This run uses the ASAP7 PDK with modified .lib files. The gates' delay, capacitance and power values were changed, so the results differ from those of the original ASAP7. The other PDK files (.lef, .gds, wire RC) are unchanged.

--- config.mk ---
export PLATFORM = asap7
export DESIGN_NAME = move_commit_ctrl
export DESIGN_NICKNAME = d
export VERILOG_FILES = /design/src/rtl/move_commit_ctrl.sv
export SDC_FILE = /design/constraint.sdc
export NUM_CORES = 1
export LEC_CHECK = 0
export BUFFER_PORTS_ARGS = -buffer_cell BUFx3_ASAP7_75t_R
export CORE_MARGIN = 3
export CORE_UTILIZATION = 38
export CORNER = WC
export DETAILED_ROUTE_END_ITERATION = 10
export SKIP_LAST_GASP = 1
export SLEW_MARGIN = 10
export SYNTH_ARGS = -nofsm -noshare
export SYNTH_HDL_FRONTEND = slang
export SYNTH_SLANG_ARGS = --single-unit
export WC_NLDM_LIB_FILES = /design/modified/asap7sc7p5t_AO_RVT_SS_nldm_211120.lib /design/modified/asap7sc7p5t_INVBUF_RVT_SS_nldm_220122.lib /design/modified/asap7sc7p5t_OA_RVT_SS_nldm_211120.lib /design/modified/asap7sc7p5t_SIMPLE_RVT_SS_nldm_211120.lib /design/modified/asap7sc7p5t_SEQ_RVT_SS_nldm_220123.lib
--- constraint.sdc ---
# times in ps, capacitances in fF
create_clock -name clk -period 1165 [get_ports clk]
set_clock_uncertainty 15 [all_clocks]
set_input_delay 58.25 -clock clk [delete_from_list [all_inputs] [get_ports clk]]
set_output_delay 58.25 -clock clk [all_outputs]
set_load 5 [all_outputs]
--- src/rtl/move_commit_ctrl.sv ---
// Move commit controller: validates and commits stones to the board memory.
// Ports: move handshake, clear request, single-port board RAM, status outputs.
module move_commit_ctrl #(
    parameter int BOARD_W = 15,
    parameter int BOARD_H = 15,
    parameter int ADDR_W  = 8
) (
    input  logic              clk,
    input  logic              reset,
    input  logic              move_valid,
    input  logic [3:0]        move_x,
    input  logic [3:0]        move_y,
    output logic              move_ready,
    input  logic              clear_req,
    output logic [ADDR_W-1:0] mem_addr,
    input  logic [1:0]        mem_rd_data,
    output logic              mem_wr_en,
    output logic [1:0]        mem_wr_data,
    output logic [1:0]        cur_player,
    output logic              move_done,
    output logic              move_reject,
    output logic [ADDR_W-1:0] move_count,
    output logic              board_full,
    output logic              busy
);

    localparam int CELLS = BOARD_W * BOARD_H;
    localparam logic [ADDR_W-1:0] LAST    = ADDR_W'(CELLS - 1);
    localparam logic [ADDR_W-1:0] CELLS_A = ADDR_W'(CELLS);
    localparam logic [4:0]        W5      = 5'(BOARD_W);
    localparam logic [4:0]        H5      = 5'(BOARD_H);

    typedef enum logic [2:0] {
        S_CLEAR,
        S_IDLE,
        S_READ,
        S_CHECK,
        S_WRITE,
        S_REJECT
    } state_t;

    state_t            state;
    logic [ADDR_W-1:0] sweep;
    logic [3:0]        x_q;
    logic [3:0]        y_q;
    logic [1:0]        player;
    logic [ADDR_W-1:0] count;
    logic [ADDR_W-1:0] cell_addr;
    logic              in_range;

    assign in_range  = ({1'b0, move_x} < W5) && ({1'b0, move_y} < H5);
    assign cell_addr = ADDR_W'(y_q) * ADDR_W'(BOARD_W) + ADDR_W'(x_q);

    always_ff @(posedge clk) begin
        if (reset) begin
            state  <= S_CLEAR;
            sweep  <= '0;
            player <= 2'b01;
            count  <= '0;
        end else begin
            unique case (state)
                S_CLEAR: begin
                    if (sweep == LAST) begin
                        state  <= S_IDLE;
                        player <= 2'b01;
                        count  <= '0;
                    end else begin
                        sweep <= sweep + 1'b1;
                    end
                end
                S_IDLE: begin
                    // A clear request wins over a simultaneous move.
                    if (clear_req) begin
                        state <= S_CLEAR;
                        sweep <= '0;
                    end else if (move_valid) begin
                        x_q   <= move_x;
                        y_q   <= move_y;
                        state <= in_range ? S_READ : S_REJECT;
                    end
                end
                S_READ: state <= S_CHECK;
                S_CHECK: begin
                    // Any non-empty code, including 11, blocks the move.
                    state <= (mem_rd_data == 2'b00) ? S_WRITE : S_REJECT;
                end
                S_WRITE: begin
                    player <= ~player;
                    if (count != CELLS_A)
                        count <= count + 1'b1;
                    state <= S_IDLE;
                end
                S_REJECT: state <= S_IDLE;
                default:  state <= S_CLEAR;
            endcase
        end
    end

    assign move_ready  = (state == S_IDLE) && !clear_req;
    assign mem_wr_en   = (state == S_CLEAR) || (state == S_WRITE);
    assign mem_wr_data = (state == S_WRITE) ? player : 2'b00;
    assign mem_addr    = (state == S_CLEAR) ? sweep :
                         ((state == S_READ) || (state == S_CHECK) ||
                          (state == S_WRITE)) ? cell_addr : '0;
    assign move_done   = (state == S_WRITE);
    assign move_reject = (state == S_REJECT);
    assign cur_player  = player;
    assign move_count  = count;
    assign board_full  = (count == CELLS_A);
    assign busy        = (state != S_IDLE);

endmodule

--- asap7_excerpts/config.mk ---
# Some lines of asap7/config.mk
# A value set with ?= is a default, which the design's own settings replace.
export DONT_USE_CELLS          = *x1p*_ASAP7* *xp*_ASAP7*
export DONT_USE_CELLS          += SDF* ICG*
export IO_PLACER_H             ?= M4
export IO_PLACER_V             ?= M5
export MIN_ROUTING_LAYER       ?= M2
export MIN_CLK_ROUTING_LAYER   ?= M4
export MAX_ROUTING_LAYER       ?= M7
--- asap7_excerpts/tech.lef ---
# Some lines of asap7/lef/asap7_tech_1x_201209.lef
LAYER M1
  TYPE ROUTING ;
  DIRECTION VERTICAL ;
  PITCH 0.036 ;
  WIDTH 0.018 ;
END M1
LAYER M2
  TYPE ROUTING ;
  DIRECTION HORIZONTAL ;
  WIDTH 0.018 ;
  PITCH 0.045 0.036 ;
END M2
LAYER M3
  TYPE ROUTING ;
  DIRECTION VERTICAL ;
  PITCH 0.036 ;
  WIDTH 0.018 ;
END M3
LAYER M4
  TYPE ROUTING ;
  DIRECTION HORIZONTAL ;
  PITCH 0.048 ;
  WIDTH 0.024 ;
END M4
LAYER M5
  TYPE ROUTING ;
  DIRECTION VERTICAL ;
  PITCH 0.048 ;
  WIDTH 0.024 ;
END M5
LAYER M6
  TYPE ROUTING ;
  DIRECTION HORIZONTAL ;
  PITCH 0.064 ;
  WIDTH 0.032 ;
END M6
LAYER M7
  TYPE ROUTING ;
  DIRECTION VERTICAL ;
  PITCH 0.064 ;
  WIDTH 0.032 ;
  TYPE ROUTING ;
  DIRECTION VERTICAL ;
END M7
# Some lines of asap7/lef/asap7sc7p5t_28_R_1x_220121a.lef
SITE asap7sc7p5t
  CLASS CORE ;
  SIZE 0.054 BY 0.270 ;
END asap7sc7p5t
--- asap7_excerpts/setRC.tcl ---
# Some lines of asap7/setRC.tcl
# Resistance in kohm and capacitance in fF, per um of wire. Final timing uses extracted values instead.
set_layer_rc -layer M2 -resistance 4.62311E-02 -capacitance 1.84542E-01
set_layer_rc -layer M3 -resistance 3.63251E-02 -capacitance 1.53955E-01
set_layer_rc -layer M4 -resistance 2.03083E-02 -capacitance 1.89434E-01
set_layer_rc -layer M5 -resistance 1.93005E-02 -capacitance 1.71593E-01
set_layer_rc -layer M6 -resistance 1.18619E-02 -capacitance 1.76146E-01
set_layer_rc -layer M7 -resistance 1.25311E-02 -capacitance 1.47030E-01
set_wire_rc -signal -resistance 3.23151E-02 -capacitance 1.73323E-01
set_wire_rc -clock -resistance 5.13971E-02 -capacitance 1.44549E-01
--- asap7_excerpts/modified/cells.lib ---
/* modified .lib: these are not the original PDK's values */
/* An excerpt, not the whole library; the values are the modified ones that the flow read. Cells:
   for some kinds of gate, the type with the most instances after synthesis of run 1. It also covers
   part of the worst setup path after layout of run 1. Some of that path's arcs have their delay
   table, with only the index points near the path's slews and loads. Where several tables fit an
   arc's edges, the slowest sets its delay; tables that set no delay on this path are left out.
   Further tables are examples, with their first few index points only. Units and nominal
   conditions, the same in each file, are given once. Other cells, attributes and tables are
   omitted. */
/* /design/modified/asap7sc7p5t_AO_RVT_SS_nldm_211120.lib (modified) */
library (asap7sc7p5t_AO_RVT_SS_nldm_211120) {
  delay_model : table_lookup;
  capacitive_load_unit (1,ff);
  leakage_power_unit : "1pW";
  time_unit : "1ps";
  voltage_unit : "1V";
  nom_voltage : 0.63;
  lu_table_template (delay_template_7x7_x1) {
    variable_1 : input_net_transition;
    variable_2 : total_output_net_capacitance;
  }
  cell (AO21x1_ASAP7_75t_R) {
    area : 0.08748;
    leakage_power () {
      value : 1531.75;
    }
    pin (Y) {
      direction : output;
      function : "(A1 * A2) + (B)";
      max_capacitance : 46.08;
    }
    pin (A1) {
      direction : input;
      capacitance : 0.596827;
    }
    pin (A2) {
      direction : input;
      capacitance : 0.612772;
    }
    pin (B) {
      direction : input;
      capacitance : 0.613804;
    }
  }
  cell (AO32x1_ASAP7_75t_R) {
    area : 0.11664;
    pin (Y) {
      direction : output;
      function : "(A1 * A2 * A3) + (B1 * B2)";
      max_capacitance : 46.08;
      timing () {
        related_pin : "B1";
        timing_sense : positive_unate;
        timing_type : combinational;
        when : "(A1 * A2 * !A3 * B2)";
        cell_rise (delay_template_7x7_x1) {
          index_1 ("20, 40, 80, 160");
          index_2 ("0.72, 1.44, 2.88");
          values ( \
            "30.1715, 35.0638, 43.4302", \
            "35.2916, 40.1775, 48.544", \
            "43.6286, 48.7141, 57.2638", \
            "55.2437, 60.6191, 69.4274" \
          );
        }
      }
    }
    pin (A1) {
      direction : input;
      capacitance : 0.541694;
    }
    pin (A2) {
      direction : input;
      capacitance : 0.444111;
    }
    pin (A3) {
      direction : input;
      capacitance : 0.500139;
    }
    pin (B1) {
      direction : input;
      capacitance : 0.481855;
    }
    pin (B2) {
      direction : input;
      capacitance : 0.432789;
    }
  }
}
/* /design/modified/asap7sc7p5t_INVBUF_RVT_SS_nldm_220122.lib (modified) */
library (asap7sc7p5t_INVBUF_RVT_SS_nldm_211120) {
  lu_table_template (delay_template_7x7_x1) {
    variable_1 : input_net_transition;
    variable_2 : total_output_net_capacitance;
  }
  cell (BUFx2_ASAP7_75t_R) {
    area : 0.0729;
    leakage_power () {
      value : 3451.2;
    }
    pin (Y) {
      direction : output;
      function : "A";
      max_capacitance : 92.16;
    }
    pin (A) {
      direction : input;
      capacitance : 0.521695;
    }
  }
  cell (BUFx3_ASAP7_75t_R) {
    area : 0.08748;
    pin (Y) {
      direction : output;
      function : "A";
      max_capacitance : 92.16;
      timing () {
        related_pin : "A";
        timing_sense : positive_unate;
        timing_type : combinational;
        cell_rise (delay_template_7x7_x1) {
          index_1 ("20, 40, 80");
          index_2 ("2.88, 5.76, 11.52");
          values ( \
            "45.3893, 55.2307, 73.8241", \
            "55.3096, 65.1067, 83.687", \
            "69.8003, 79.8563, 98.5785" \
          );
        }
      }
    }
    pin (A) {
      direction : input;
      capacitance : 0.605338;
    }
  }
  cell (INVx1_ASAP7_75t_R) {
    area : 0.04374;
    leakage_power () {
      value : 601.084;
    }
    pin (Y) {
      direction : output;
      function : "!A";
      max_capacitance : 46.08;
      timing () {
        related_pin : "A";
        timing_sense : negative_unate;
        timing_type : combinational;
        cell_fall (delay_template_7x7_x1) {
          index_1 ("80, 160");
          index_2 ("1.44, 2.88");
          values ( \
            "38.3833, 52.3931", \
            "52.2051, 71.51" \
          );
        }
      }
    }
    pin (A) {
      direction : input;
      capacitance : 0.868149;
    }
  }
}
/* /design/modified/asap7sc7p5t_OA_RVT_SS_nldm_211120.lib (modified) */
library (asap7sc7p5t_OA_RVT_SS_nldm_211120) {
  lu_table_template (delay_template_7x7_x1) {
    variable_1 : input_net_transition;
    variable_2 : total_output_net_capacitance;
  }
  power_lut_template (power_template_7x7_x1) {
    variable_1 : input_transition_time;
    variable_2 : total_output_net_capacitance;
  }
  cell (OA21x2_ASAP7_75t_R) {
    area : 0.10206;
    leakage_power () {
      value : 2695.33;
    }
    pin (Y) {
      direction : output;
      function : "(A1 * B) + (A2 * B)";
      max_capacitance : 92.16;
      internal_power () {
        related_pin : "B";
        when : "(!A1 * A2)";
        rise_power (power_template_7x7_x1) {
          index_1 ("5, 10, 20");
          index_2 ("1.44, 2.88, 5.76");
          values ( \
            "0.125265, 0.130768, 0.135895", \
            "0.123512, 0.128821, 0.134037", \
            "0.120552, 0.12536, 0.130568" \
          );
        }
      }
    }
    pin (A1) {
      direction : input;
      capacitance : 0.636126;
    }
    pin (A2) {
      direction : input;
      capacitance : 0.673226;
    }
    pin (B) {
      direction : input;
      capacitance : 0.659194;
    }
  }
  cell (OAI22x1_ASAP7_75t_R) {
    area : 0.1458;
    pin (Y) {
      direction : output;
      function : "(!A1 * !A2) + (!B1 * !B2)";
      max_capacitance : 46.08;
      timing () {
        related_pin : "A2";
        timing_sense : negative_unate;
        timing_type : combinational;
        when : "(!A1 * B1 * !B2)";
        cell_rise (delay_template_7x7_x1) {
          index_1 ("20, 40, 80");
          index_2 ("0.72, 1.44");
          values ( \
            "18.5531, 23.1197", \
            "23.4845, 28.948", \
            "29.9799, 37.1355" \
          );
        }
      }
    }
    pin (A1) {
      direction : input;
      capacitance : 1.2231;
    }
    pin (A2) {
      direction : input;
      capacitance : 1.39474;
    }
    pin (B1) {
      direction : input;
      capacitance : 1.11622;
    }
    pin (B2) {
      direction : input;
      capacitance : 1.2877;
    }
  }
}
/* /design/modified/asap7sc7p5t_SIMPLE_RVT_SS_nldm_211120.lib (modified) */
library (asap7sc7p5t_SIMPLE_RVT_SS_nldm_211120) {
  lu_table_template (delay_template_7x7_x1) {
    variable_1 : input_net_transition;
    variable_2 : total_output_net_capacitance;
  }
  power_lut_template (power_template_7x7_x1) {
    variable_1 : input_transition_time;
    variable_2 : total_output_net_capacitance;
  }
  cell (AND3x1_ASAP7_75t_R) {
    area : 0.08748;
    leakage_power () {
      value : 1507.8;
    }
    pin (Y) {
      direction : output;
      function : "(A * B * C)";
      max_capacitance : 46.08;
      timing () {
        related_pin : "A";
        timing_sense : positive_unate;
        timing_type : combinational;
        cell_rise (delay_template_7x7_x1) {
          index_1 ("5, 10, 20");
          index_2 ("0.72, 1.44");
          values ( \
            "26.214, 30.9827", \
            "27.2035, 31.9441", \
            "29.4717, 34.2262" \
          );
        }
      }
    }
    pin (A) {
      direction : input;
      capacitance : 0.581588;
    }
    pin (B) {
      direction : input;
      capacitance : 0.541801;
    }
    pin (C) {
      direction : input;
      capacitance : 0.540964;
    }
  }
  cell (FAx1_ASAP7_75t_R) {
    area : 0.20412;
    leakage_power () {
      value : 3132.74;
    }
    pin (CON) {
      direction : output;
      function : "(!A * !B) + (!A * !CI) + (!B * !CI)";
      max_capacitance : 46.08;
      timing () {
        related_pin : "CI";
        timing_sense : negative_unate;
        timing_type : combinational;
        when : "(A * !B)";
        cell_fall (delay_template_7x7_x1) {
          index_1 ("10, 20, 40, 80");
          index_2 ("2.88, 5.76, 11.52");
          values ( \
            "36.5341, 59.1753, 104.299", \
            "39.3991, 62.0284, 107.199", \
            "45.2658, 68.2204, 113.261", \
            "57.9122, 80.617, 125.409" \
          );
        }
      }
    }
    pin (SN) {
      direction : output;
      function : "(A * B * !CI) + (A * !B * CI) + (!A * B * CI) + (!A * !B * !CI)";
      max_capacitance : 46.08;
    }
    pin (A) {
      direction : input;
      capacitance : 2.2531;
    }
    pin (B) {
      direction : input;
      capacitance : 2.46529;
    }
    pin (CI) {
      direction : input;
      capacitance : 1.87077;
    }
  }
  cell (NAND2x1_ASAP7_75t_R) {
    area : 0.08748;
    leakage_power () {
      value : 1744.03;
    }
    pin (Y) {
      direction : output;
      function : "(!A) + (!B)";
      max_capacitance : 46.08;
      timing () {
        related_pin : "A";
        timing_sense : negative_unate;
        timing_type : combinational;
        cell_rise (delay_template_7x7_x1) {
          index_1 ("5, 10");
          index_2 ("0.72, 1.44");
          values ( \
            "15.851, 20.8772", \
            "17.5921, 22.6614" \
          );
        }
      }
      internal_power () {
        related_pin : "B";
        rise_power (power_template_7x7_x1) {
          index_1 ("5, 10");
          index_2 ("0.72, 1.44, 2.88");
          values ( \
            "0.148641, 0.15329, 0.156672", \
            "0.142536, 0.148357, 0.152389" \
          );
        }
      }
    }
    pin (A) {
      direction : input;
      capacitance : 1.04514;
    }
    pin (B) {
      direction : input;
      capacitance : 1.04462;
    }
  }
  cell (NOR2x1_ASAP7_75t_R) {
    area : 0.08748;
    leakage_power () {
      value : 2529.23;
    }
    pin (Y) {
      direction : output;
      function : "(!A * !B)";
      max_capacitance : 46.08;
      timing () {
        related_pin : "B";
        timing_sense : negative_unate;
        timing_type : combinational;
        cell_fall (delay_template_7x7_x1) {
          index_1 ("40, 80, 160");
          index_2 ("0.72, 1.44");
          values ( \
            "27.8069, 34.8323", \
            "37.6568, 47.5479", \
            "51.8922, 65.384" \
          );
        }
      }
    }
    pin (A) {
      direction : input;
      capacitance : 1.09064;
    }
    pin (B) {
      direction : input;
      capacitance : 1.10856;
    }
  }
  cell (OR3x1_ASAP7_75t_R) {
    area : 0.08748;
    leakage_power () {
      value : 1502.17;
    }
    pin (Y) {
      direction : output;
      function : "(A) + (B) + (C)";
      max_capacitance : 46.08;
      timing () {
        related_pin : "A";
        timing_sense : positive_unate;
        timing_type : combinational;
        cell_rise (delay_template_7x7_x1) {
          index_1 ("5, 10");
          index_2 ("0.72, 1.44");
          values ( \
            "21.3684, 26.7817", \
            "23.3056, 28.7456" \
          );
        }
      }
    }
    pin (A) {
      direction : input;
      capacitance : 0.823768;
    }
    pin (B) {
      direction : input;
      capacitance : 0.766355;
    }
    pin (C) {
      direction : input;
      capacitance : 0.767136;
    }
  }
  cell (XNOR2x2_ASAP7_75t_R) {
    area : 0.16038;
    leakage_power () {
      value : 3804.75;
    }
    pin (Y) {
      direction : output;
      function : "(A * B) + (!A * !B)";
      max_capacitance : 92.16;
      timing () {
        related_pin : "B";
        timing_sense : negative_unate;
        timing_type : combinational;
        when : "!A";
        cell_rise (delay_template_7x7_x1) {
          index_1 ("20, 40");
          index_2 ("1.44, 2.88");
          values ( \
            "59.8796, 66.5732", \
            "67.0788, 73.7838" \
          );
        }
      }
    }
    pin (A) {
      direction : input;
      capacitance : 0.884147;
    }
    pin (B) {
      direction : input;
      capacitance : 0.841615;
    }
  }
}
/* /design/modified/asap7sc7p5t_SEQ_RVT_SS_nldm_220123.lib (modified) */
library (asap7sc7p5t_SEQ_RVT_SS_nldm_220123) {
  lu_table_template (delay_template_7x7) {
    variable_1 : input_net_transition;
    variable_2 : total_output_net_capacitance;
  }
  power_lut_template (passive_power_template_7x1) {
    variable_1 : input_transition_time;
  }
  cell (DFFHQNx1_ASAP7_75t_R) {
    area : 0.2916;
    leakage_power () {
      value : 3935.3;
    }
    pin (QN) {
      direction : output;
      function : "IQN";
      max_capacitance : 46.08;
      timing () {
        related_pin : "CLK";
        timing_sense : non_unate;
        timing_type : rising_edge;
        cell_rise (delay_template_7x7) {
          index_1 ("80, 160");
          index_2 ("5.76, 11.52, 23.04, 46.08");
          values ( \
            "110.224, 141.756, 203.128, 325.328", \
            "122.433, 153.976, 215.334, 337.533" \
          );
        }
      }
    }
    pin (CLK) {
      direction : input;
      capacitance : 0.665491;
      internal_power () {
        when : "(!D * !QN)";
        fall_power (passive_power_template_7x1) {
          index_1 ("5, 10, 20");
          values ( \
            "0.324937, 0.323423, 0.320473" \
          );
        }
      }
    }
    pin (D) {
      direction : input;
      capacitance : 0.781842;
    }
    ff (IQN,IQNN) {
      clocked_on : "CLK";
      next_state : "!D";
    }
  }
}
(results with the modified .lib)
# ---- Yosys cells after proc, flatten, opt, wreduce, memory -nomap -nowiden
# Index checks and enable logic that the tools add are counted.
dict set report classes {
  reduce_logical 16
  mul 1
  eq_ne 14
  n_lt_le_gt_ge 2
  n_bitwise 3
  mux 17
  addsub 3
}
# cell count
set ops {}
lappend ops {{$mux W8} 6}
lappend ops {{$pmux W8 S2} 2}
lappend ops {{$add A8 B1 Y8 const B} 2}
lappend ops {{$eq A8 B8 Y1 const B} 2}
lappend ops {{$pmux W3 S5} 1}
lappend ops {{$mux W3} 4}
lappend ops {{$add A8 B4 Y8} 1}
lappend ops {{$lt A4 B4 Y1 const B} 2}
lappend ops {{$mul A4 B4 Y8 const B} 1}
lappend ops {{$ne A8 B8 Y1 const B} 1}
lappend ops {{$eq A3 B2 Y1 const B} 2}
lappend ops {{$eq A3 B3 Y1 const B} 2}
lappend ops {{$ne A2 B2 Y1 const B} 3}
lappend ops {{$reduce_and A3 Y1} 2}
lappend ops {{$mux W2} 2}
lappend ops {{$pmux W2 S2} 1}
lappend ops {{$reduce_and A2 Y1} 2}
lappend ops {{$reduce_and A4 Y1} 1}
lappend ops {{$reduce_bool A2 Y1} 2}
lappend ops {{$eq A3 B1 Y1 const B} 1}
lappend ops {{$logic_not A3 Y1} 1}
lappend ops {{$logic_or A1 B1 Y1} 3}
lappend ops {{$ne A3 B1 Y1 const B} 1}
lappend ops {{$ne A3 B3 Y1 const B} 1}
lappend ops {{other kinds (8)} 10}
dict set report totals {
  in_bits 14
  out_inout_bits 26
  wordCells 62
  regBits 29
}

# ---- Logic depth before layout (Yosys ltp)
# Gate-level depths: netlist of run 1.
dict set report depth {
  depth_word 6
  depth_mapped 12
  depth_no_buf 11
}

# ---- Worst setup path before layout of run 1
# No wires, ideal clock.
dict set report synth_path {
  path_kind {register to output}
  start {reg y_q[2]}
  end {out mem_addr[6]}
  t_arrival_ps 781.4
  required_ps 1091.8
  setup_slack_ps 310.3
  stages_incl_launch_ff 13
  n_path_buf 2
  cell_sequence {DFFHQNx1 -> BUFx2 -> BUFx12f -> XNOR2x2 -> XNOR2x2 -> FAx1 -> INVx1 -> FAx1 -> NOR2x1 -> OAI22x1 -> AO32x1 -> XNOR2x2 -> OAI22x1}
}
dict set report synth_between {
  elab_chain_cells 4
}
# element line
set synth_lines {}
lappend synth_lines {{from (decl)} 45} ;# logic [3:0] y_q;
lappend synth_lines {{from (signal assigned)} 78} ;# y_q <= move_y;
lappend synth_lines {{$mul A4 B4 Y8} 52} ;# assign cell_addr = ADDR_W'(y_q) * ADDR_W'(BOARD_W) + ADDR_W'(x_q);
lappend synth_lines {{$add A8 B4 Y8} 52}
lappend synth_lines {{$mux W8} 104} ;# (state == S_WRITE)) ? cell_addr : '0;
lappend synth_lines {{$mux W8} 102} ;# assign mem_addr = (state == S_CLEAR) ? sweep :
lappend synth_lines {{to (decl)} 15} ;# output logic [ADDR_W-1:0] mem_addr,
# Every way passes these cells.

# ---- Worst setup path in the final report of run 1
# Same ends and word-level chain as after synthesis.

# ---- Cells and area after synthesis of run 1, for the excerpt's cell types
# cell_type count total_area_um2
set synth_cells_by_type {}
lappend synth_cells_by_type {INVx1 30 1.312}
lappend synth_cells_by_type {DFFHQNx1 29 8.456}
lappend synth_cells_by_type {NAND2x1 26 2.274}
lappend synth_cells_by_type {OA21x2 17 1.735}
lappend synth_cells_by_type {AND3x1 13 1.137}
lappend synth_cells_by_type {OR3x1 13 1.137}
lappend synth_cells_by_type {BUFx2 13 0.948}
lappend synth_cells_by_type {XNOR2x2 10 1.604}
lappend synth_cells_by_type {AO21x1 10 0.875}
lappend synth_cells_by_type {OAI22x1 9 1.312}
lappend synth_cells_by_type {NOR2x1 9 0.787}
lappend synth_cells_by_type {FAx1 3 0.612}
lappend synth_cells_by_type {AO32x1 3 0.350}
lappend synth_cells_by_type {BUFx3 3 0.262}
lappend synth_cells_by_type {{types not in the excerpt (20)} 72 8.763}
lappend synth_cells_by_type {total 260 31.566}

# ---- Cell delays on the worst setup path of the routed design of run 1
# Extracted parasitics: loads include the wires, and delays are computed at the effective capacitance, not at the whole load.
dict set report layout_launch {
  path_kind {register to output}
  launch_clock_arrival_ps 127.1
}
# cell_type arc edge_in_out input_wire_delay_ps input_slew_ps load_cap_fF cell_delay_ps
set layout_path_arcs {}
lappend layout_path_arcs {DFFHQNx1 {CLK to QN} {rise to rise} 0.0 90.6 14.57 158.7}
lappend layout_path_arcs {XNOR2x2 {A to Y} {rise to fall} 1.6 189.2 1.75 113.2}
lappend layout_path_arcs {XNOR2x2 {B to Y} {fall to rise} 0.2 30.3 1.89 65.6}
lappend layout_path_arcs {FAx1 {CI to CON} {rise to fall} 0.1 33.0 4.31 54.3}
lappend layout_path_arcs {FAx1 {CON to SN} {fall to rise} 0.0 91.4 2.54 55.0}
lappend layout_path_arcs {INVx1 {A to Y} {rise to fall} 0.2 120.6 2.51 57.7}
lappend layout_path_arcs {FAx1 {B to CON} {fall to rise} 0.1 64.4 2.71 66.6}
lappend layout_path_arcs {NOR2x1 {B to Y} {rise to fall} 0.2 99.0 1.39 51.0}
lappend layout_path_arcs {OAI22x1 {B2 to Y} {fall to rise} 0.1 64.8 0.66 30.4}
lappend layout_path_arcs {AO32x1 {B1 to Y} {rise to rise} 0.1 41.0 1.76 42.2}
lappend layout_path_arcs {XNOR2x2 {A to Y} {rise to fall} 0.1 31.1 1.53 76.4}
lappend layout_path_arcs {OAI22x1 {A2 to Y} {fall to rise} 0.1 24.8 0.72 19.7}
lappend layout_path_arcs {BUFx3 {A to Y} {rise to rise} 0.0 53.1 5.29 68.0}
dict set report layout_path_end {
  t_arrival_ps 989.8
  required_ps 1091.8
  setup_slack_ps 102.0
}

(results with the modified .lib)
==> reports/results.tsv, run 1 <==
metric	value	unit
wl	687	um
p_switching	0.0174	mW
m4_length	82	um
htreeDepth	2	
p_sw_share	34.2	%
worstPathMaxFanout	15	
first_pass_iters	3	
leakagePower	710	nW
post-cts-setup-buffers	0	
grt_pass1_wl	1070	um
crit_arrival	990	ps
hold_path_end	state[1]	
dieWidth	15.1	um
max_slew_margin	17.1	%
filler_cell_count	415	
synth_comb_area_leader	simple AND/OR/NAND/NOR gates	
dp_cells	342	
wl_m3	298	um
r2r-end	y_q[3]	
worstRegToRegCells	6	
cp-end-kind	primary output	
path_clk_slew	92	ps
fin_util	47.5	%
synthSimpleGateAreaFrac	27.8	%
cts_tree	done	
power-per-cell-area	1360	mW/mm2
combPwrFrac	19.5	%
ant_nets	0	
p_clk_share	45.0	%
dieArea	228	um2
grt_overflow	0	
grt_setup_unrepaired	no	
ys_seq_elements	29	
syn_avg_cell_area	0.121	um2
hold_viol	0	
die_height	15.1	um
gp_congestion	0.521	
min_period	1063	ps
worstPathRequired	1092	ps
ir_drop	0.000588	V
synth_area	31.6	um2
seqPwrFrac	35.5	%
period_share	91.2	%
min_from	move_valid	
wire_per_inst	1.84	um
start_util	40.3	%
root_buffer	BUFx2	
ys_types	34	
crit_type	reg -> out	
p_int	0.0327	mW
seq_area_frac_synth	26.8	%
cts_buffer_depth	2	
placed_cell_area	34.6	um2
grt_max_degree	17	
max_freq	0.941	GHz
synthXorXnorAreaFrac	6.10	%
insertedDiodeCount	0	
setup_violations	0	
worst_pin_slew	265	ps
vias	2400	
num_io_pins	40	
power	0.0508	mW
holdCritPathClass	in -> reg	
final_max_slew_viol_count	0	
design_area	37.2	um2
synth_compound_area_share	25.6	%
final_cells	373	
worstHoldPathCells	3	
drv_cap	0	
yosys_warnings	1	
status	complete, no violations	
drt_iter0_markers	62	
insertion_delay	132	ps
grt_use_total	3.64	%
reg2reg_from	state[2]	
area_delta_synth_final	17.9	%
nets	325	
syn-num-nets	277	
cts_made_buffers	5	
drc	0	
cts.sinks	29	
r2r_slack	565	ps
netlist_instances	260	
setup_tns	0	ps
grt_pass1_vias	2244	
placementRows	32	
viasPerCell	6.43	
startpoint_type	flop	
synthAdderAreaFrac	1.94	%
core	78.4	um2
drive_gt1_share	42.4	%
port_buffers	39	
wl_m2	268	um
dp_hpwl	538	um
[stage by stage]
stage,setup WS [ps],hold slack (ps)
finish,102,10.4
global route,56.1,0.846
CTS,96.3,6.24
detailed placement,250,70.2
global placement,261,70.3
floorplan,310,61.8
[layer usage]
metal / GRT usage [%] / part of all wire, % / vias up
M4: 2.37 / 12 / 25
M6: 0 / 0 / 0
M5: 1.57 / 5.4 / 0
M7: 0 / 0 / -
M3: 6.37 / 43 / 120
M2: 7.61 / 39 / 1275
M1: - / - / 980
[logic make-up after synthesis]
group,Yosys count
DFF,29
buffers and inverters,52
and+or+nand+nor,96
AOI/OAI and AO/OA,68
adders and majority gates,3
xor gates and xnor gates,12
[flip-flops by register name, summed over array words and instances, names as in the netlist]
signal	flops
state	3
y_q	4
sweep	8
move_count	8
cur_player	2
x_q	4
[synthesized netlist by cell type, drive strengths merged]
cell / count / area share [%]
AO32: 3 / 1.1
OAI22: 9 / 4.2
AO21: 10 / 2.8
AND4: 6 / 1.9
NOR2: 9 / 2.5
AOI211: 2 / 1.1
OA31: 1 / 0.69
OA211: 8 / 3.0
AND3: 13 / 3.6
AND2: 11 / 3.0
INV: 31 / 4.5
NAND2: 26 / 7.2
DFFHQN: 29 / 27
OA221: 1 / 0.74
OA22: 3 / 1.4
OR4: 9 / 2.9
OAI21: 5 / 1.8
AOI21: 8 / 3.0
OR5: 1 / 0.37
FA: 3 / 1.9
OA21: 17 / 5.5
OR3: 14 / 3.9
OR2: 6 / 1.9
BUF: 21 / 7.3
AO22: 1 / 0.42
AND5: 1 / 0.37
XNOR2: 10 / 5.1
XOR2: 2 / 1.0
[area by class of cell]
class	count	area [um2]	share of cell area, %
clock inverter	1	0.0875	0.235
tap	64	1.87	5.02
multi-input combinational	179	19.4	52.2
clock buffer	7	0.889	2.39
sequential	29	8.46	22.7
inverter	31	1.41	3.80
timing repair buffer	62	5.09	13.7
[critical path: stages, from the launching register on]
cell and delay [ps]:
DFFHQNx1 159, XNOR2x2 113, XNOR2x2 66, FAx1 109, INVx1 58, FAx1 67, NOR2x1 51, OAI22x1 30
AO32x1 42, XNOR2x2 76, OAI22x1 20, BUFx3 68
[worst max path at each step]
stage                start           to  slack, ps  cells after the start
finish              y_q[2]  mem_addr[6]        102                     11
global route        y_q[2]  mem_addr[6]         56                     11
CTS                 y_q[2]  mem_addr[6]         96                     11
detailed placement  y_q[2]  mem_addr[6]        250                     11
global placement    y_q[2]  mem_addr[6]        261                     11
floorplan           y_q[2]  mem_addr[6]        310                     12
[power by group through the flow]
stage	Sequential, mW	Clock [mW]	Combinational, mW
after global routing	0.0181	0.0241	0.0104
after floorplan	0.0179	0	0.00815
after detailed placement	0.0186	0	0.00894
after global placement	0.0186	0	0.00894
after CTS	0.0180	0.0231	0.00996
final	0.0180	0.0229	0.00991
[timing repair]
item,CTS,global route
endpoints found under the hold margin,21,0
hold buffers,23,0
setup endpoints to repair,0,0
gates resized for setup,0,0
[layout by cell type, fill, tap and decap left out, types with 8 or more instances in the layout]
cell	n
OA21x2	17
NOR2x1	9
INVx1	30
AOI21x1	8
BUFx2	28
NAND2x1	26
OA211x2	8
AND3x1	13
OR4x1	9
OR3x1	13
AO21x1	10
AND2x2	11
DFFHQNx1	29
OAI22x1	9
BUFx3	39
XNOR2x2	10
(Power assumes the default switching activity.)
==> run 2: changes to the inputs <==
- CELL_PAD_IN_SITES_DETAIL_PLACEMENT: not set -> 0
- CELL_PAD_IN_SITES_GLOBAL_PLACEMENT: not set -> 1
- CORE_UTILIZATION: 38 -> 25
- PLACE_DENSITY_LB_ADDON: not set -> 0.1
(results with the modified .lib)
==> reports/results.tsv, run 2 (synthesis results as in run 1) <==
metric	value	unit	change
fin_util	31.3	%	was 47.5%
drive_gt1_share	42.4	%	unchanged
port_buffers	39		unchanged
p_clk_share	48.0	%	was 45.0%
root_buffer	BUFx4		was BUFx2
first_pass_iters	4		was 3
leakagePower	720	nW	was 710 nW
wire_per_inst	1.98	um	was 1.84 um
ant_nets	0		unchanged
gp_congestion	0.510		was 0.521
dp_hpwl	621	um	was 538 um
combPwrFrac	18.5	%	was 19.5%
drv_cap	0		unchanged
placed_cell_area	35.2	um2	was 34.6 um2
period_share	90.1	%	was 91.2%
grt_setup_unrepaired	no		unchanged
grt_pass1_wl	1190	um	was 1070 um
path_clk_slew	60	ps	was 92 ps
cts_tree	done		unchanged
wl	770	um	was 687 um
setup_violations	0		unchanged
cp_common_cell	XNOR2x2		unchanged
cts_made_buffers	5		unchanged
vias	2389		was 2400
final_common_cell	BUFx3		unchanged
start_util	26.1	%	was 40.3%
drt_iter0_markers	41		was 62
status	complete, no violations		unchanged
seqPwrFrac	33.5	%	was 35.5%
dieArea	297	um2	was 228 um2
power	0.0534	mW	was 0.0508 mW
crit_type	reg -> out		unchanged
holdCritPathClass	in -> reg		unchanged
startpoint_type	flop		unchanged
cts.sinks	29		unchanged
grt_pass1_vias	2220		was 2244
max_slew_margin	42.5	%	was 17.1%
final_max_slew_viol_count	0		unchanged
p_switching	0.0177	mW	was 0.0174 mW
placementRows	40		was 32
filler_cell_count	604		was 415
design_area	37.8	um2	was 37.2 um2
cp-end-kind	primary output		unchanged
min_period	1050	ps	was 1063 ps
dieWidth	17.2	um	was 15.1 um
ir_drop	0.000672	V	was 0.000588 V
fin_hold_ws	3.70	ps	was 10.4 ps
slowest_stage	DFFHQNx1		unchanged
r2r_slack	574	ps	was 565 ps
worst_pin_slew	184	ps	was 265 ps
die_height	17.2	um	was 15.1 um
final_cell_mix	39 x BUFx3, 30 x INVx1, 29 x DFFHQNx1		unchanged
insertion_delay	129	ps	was 132 ps
hold_viol	0		unchanged
area_delta_synth_final	19.8	%	was 17.9%
cts_buffer_depth	2		unchanged
p_sw_share	33.2	%	was 34.2%
viasPerCell	6.14		was 6.43
grt_use_total	3.12	%	was 3.64%
num_io_pins	40		unchanged
p_int	0.0350	mW	was 0.0327 mW
core	121	um2	was 78.4 um2
max_freq	0.952	GHz	was 0.941 GHz
crit_family	XOR/XNOR gates		unchanged
crit_arrival	977	ps	was 990 ps
drc	0		unchanged
htreeDepth	2		unchanged
insertedDiodeCount	0		unchanged
max_stage_delay	150	ps	was 159 ps
setup_tns	0	ps	unchanged
worstPathRequired	1092	ps	about the same
cts_resized	0		unchanged
path_buf_inv	2		unchanged
worstPathMaxFanout	15		unchanged
crit_chain	XNOR2x2, XNOR2x2, FAx1, INVx1, FAx1, NOR2x1, OAI22x1, AO32x1, XNOR2x2, OAI22x1, BUFx3		unchanged
nets	325		unchanged
power-per-cell-area	1410	mW/mm2	was 1360 mW/mm2
grt_overflow	0		unchanged
grt_max_degree	17		unchanged
-- run 2: cell count changes in the layout (fill, tap and decap cells not counted) --
cell,previous run,this run
BUFx2,28,23
BUFx4,0,5
-- run 2: worst min-delay path, delay by kind of cell --
kind,cells,cell delay [ps]
simple gates,1,22
buf+inv,2,49
compound gates,1,45
-- run 2: power groups by stage --
stage                     Combinational (mW)  Clock [mW]  Sequential (mW)
after CTS                            0.00995      0.0260           0.0179
after global placement               0.00908           0           0.0186
after floorplan                      0.00815           0           0.0179
after global routing                  0.0104      0.0270           0.0180
final                                0.00986      0.0256           0.0179
after detailed placement             0.00905           0           0.0186
-- run 2: per-layer routing --
| metal | wire length [um] | global-route usage (%) | vias up |
|---|---|---|---|
| M7 | 0 | 0 | - |
| M6 | 0 | 0 | 0 |
| M5 | 41 | 1.31 | 0 |
| M4 | 61 | 1.81 | 28 |
| M3 | 318 | 5.11 | 78 |
| M2 | 349 | 7.14 | 1303 |
| M1 | - | - | 980 |
-- run 2: worst paths after layout --
path / start / end / cells past startpoint
max: y_q[2] / mem_addr[6] / 11
min: clear_req / sweep[4] / 4
max reg2reg: state[2] / y_q[2] / 7
min reg2reg: cur_player[0] / cur_player[0] / 2
-- run 2: repair_timing --
item | in CTS | in global routing
hold endpoints to repair | 17 | 1
hold buffers | 20 | 1
setup buffers | 0 | 0
-- run 2: metrics by stage --
stage	std cells	worst slack, ps
detailed placement	360	251
global placement	360	258
floorplan	260	310
CTS	388	102
global route	389	57.5
finish	389	115
-- run 2: final cells by class --
class | count | area, um2 | area share [%]
clock buffer | 7 | 1.04 | 2.74
inverter | 31 | 1.41 | 3.74
tap | 80 | 2.33 | 6.17
clock inverter | 1 | 0.0875 | 0.231
sequential | 29 | 8.46 | 22.4
multi-input combinational | 179 | 19.4 | 51.3
timing repair buffer | 62 | 5.09 | 13.5
==> run 3: changes to the inputs <==
- CORE_ASPECT_RATIO: not set -> 1.4
(results with the modified .lib)
==> reports/results.tsv, run 3 (synthesis results as in run 1) <==
metric	value	unit	change
area_delta_synth_final	18.4	%	was 19.8%
startpoint_type	flop		unchanged
crit_type	reg -> out		unchanged
ff_latch_area	8.46	um2	unchanged
grt_util_m4	1.54	%	was 1.81%
multi_input_area	19.4	um2	unchanged
core	122	um2	was 121 um2
num_io_pins	40		unchanged
power-per-cell-area	1270	mW/mm2	was 1410 mW/mm2
insertion_delay	124	ps	was 129 ps
design_area	37.4	um2	was 37.8 um2
slowest_stage	DFFHQNx1		unchanged
worst_pin_slew	266	ps	was 184 ps
insertedDiodeCount	0		unchanged
reg2reg_from	state[2]		unchanged
drv_cap	0		unchanged
cts.sinks	29		unchanged
drc	0		unchanged
nets	317		was 325
grt_overflow	0		unchanged
holdCritPathClass	in -> reg		unchanged
die_height	19.3	um	was 17.2 um
vias	2316		was 2389
fin_hold_ws	5.80	ps	was 3.70 ps
power	0.0475	mW	was 0.0534 mW
htreeDepth	2		unchanged
placementRows	48		was 40
fin_ws	125	ps	was 115 ps
leakagePower	692	nW	was 720 nW
cp-startpoint	y_q[2]		unchanged
path_clk_slew	51	ps	was 60 ps
setup_violations	0		unchanged
worstPathMaxFanout	15		unchanged
max_freq	0.962	GHz	was 0.952 GHz
drt_iter0_markers	53		was 41
grt_use_m2	5.45	%	was 7.14%
first_pass_iters	3		was 4
grt_use_total	3.11	%	was 3.12%
post-cts-setup-buffers	0		unchanged
cp-end-kind	primary output		unchanged
final_common_cell	BUFx3		unchanged
final_cell_mix	40 x BUFx3, 30 x INVx1, 29 x DFFHQNx1		was 39 x BUFx3, 30 x INVx1, 29 x DFFHQNx1
final_cells	396		was 389
port_buffers	39		unchanged
dp_hpwl	631	um	was 621 um
crit_arrival	967	ps	was 977 ps
grt_pass1_wl	1180	um	was 1190 um
grt_setup_unrepaired	no		unchanged
max_slew_margin	16.9	%	was 42.5%
setup_tns	0	ps	unchanged
drive_gt1_share	40.7	%	was 42.4%
cts_tree	done		unchanged
dieArea	299	um2	was 297 um2
period_share	89.3	%	was 90.1%
dieWidth	15.5	um	was 17.2 um
min_period	1040	ps	was 1050 ps
min_from	move_x[0]		was clear_req
cp_common_cell	XNOR2x2		unchanged
worstPathRequired	1092	ps	about the same
grt_max_degree	17		unchanged
status	complete, no violations		unchanged
final_max_slew_viol_count	0		unchanged
placed_cell_area	35.6	um2	was 35.2 um2
cts_made_buffers	5		unchanged
root_buffer	BUFx4		unchanged
grt_pass1_vias	2222		was 2220
crit_chain	XNOR2x2, XNOR2x2, FAx1, INVx1, FAx1, NOR2x1, OAI22x1, AO32x1, XNOR2x2, OAI22x1, BUFx3		unchanged
start_util	25.8	%	was 26.1%
ant_nets	0		unchanged
grt-busiest-layer	M3		was M2
wl	784	um	was 770 um
gp_congestion	0.509		was 0.510
viasPerCell	5.85		was 6.14
hold_viol	0		unchanged
m3_usage	6.90	%	was 5.11%
wire_per_inst	1.98	um	about the same
place_ws	254	ps	was 251 ps
max_stage_delay	149	ps	was 150 ps
dp_cells	375		was 360
cts_buffer_depth	2		unchanged
filler_cell_count	614		was 604
ir_drop	0.000465	V	was 0.000672 V
fin_util	30.5	%	was 31.3%
## run 3: timing repair
action	CTS	global route
endpoints found under the hold margin	16	4
hold buffers	10	4
gates resized for setup	0	0
## run 3: cell type report
| class | count | area share (%) |
|---|---|---|
| clock buffer | 7 | 2.15 |
| sequential | 29 | 22.6 |
| tap | 96 | 7.49 |
| inverter | 31 | 3.78 |
| timing repair buffer | 54 | 12.1 |
| multi-input combinational | 179 | 51.9 |
## run 3: worst max-delay path, delay by kind of cell, from the launching register on
kind	cells	cell delay [ps]
buf+inv	2	123
xor+xnor	3	253
simple gates	1	50
compound gates	3	91
fa+ha+maj	2	175
flops	1	149
## run 3: path summary, 6_finish.rpt
check             endpoint  slack [ps]  depth (start not counted)
min reg2reg  cur_player[0]          71                          2
max            mem_addr[6]         125                         11
max reg2reg         y_q[3]         572                          6
min                 x_q[0]           6                          3
## run 3: metal layers
metal	part of all wire (%)	wire length, um
M7	0	0
M6	0	0
M5	5.2	41
M4	7.3	57
M3	52	410
M2	35	275
## run 3: where the power goes
part | switching, mW | total (mW) | internal [mW]
combinational | 0.00438 | 0.00961 | 0.00466
clock | 0.0102 | 0.0200 | 0.00981
sequential | 0.000986 | 0.0179 | 0.0168
total | 0.0155 | 0.0475 | 0.0313
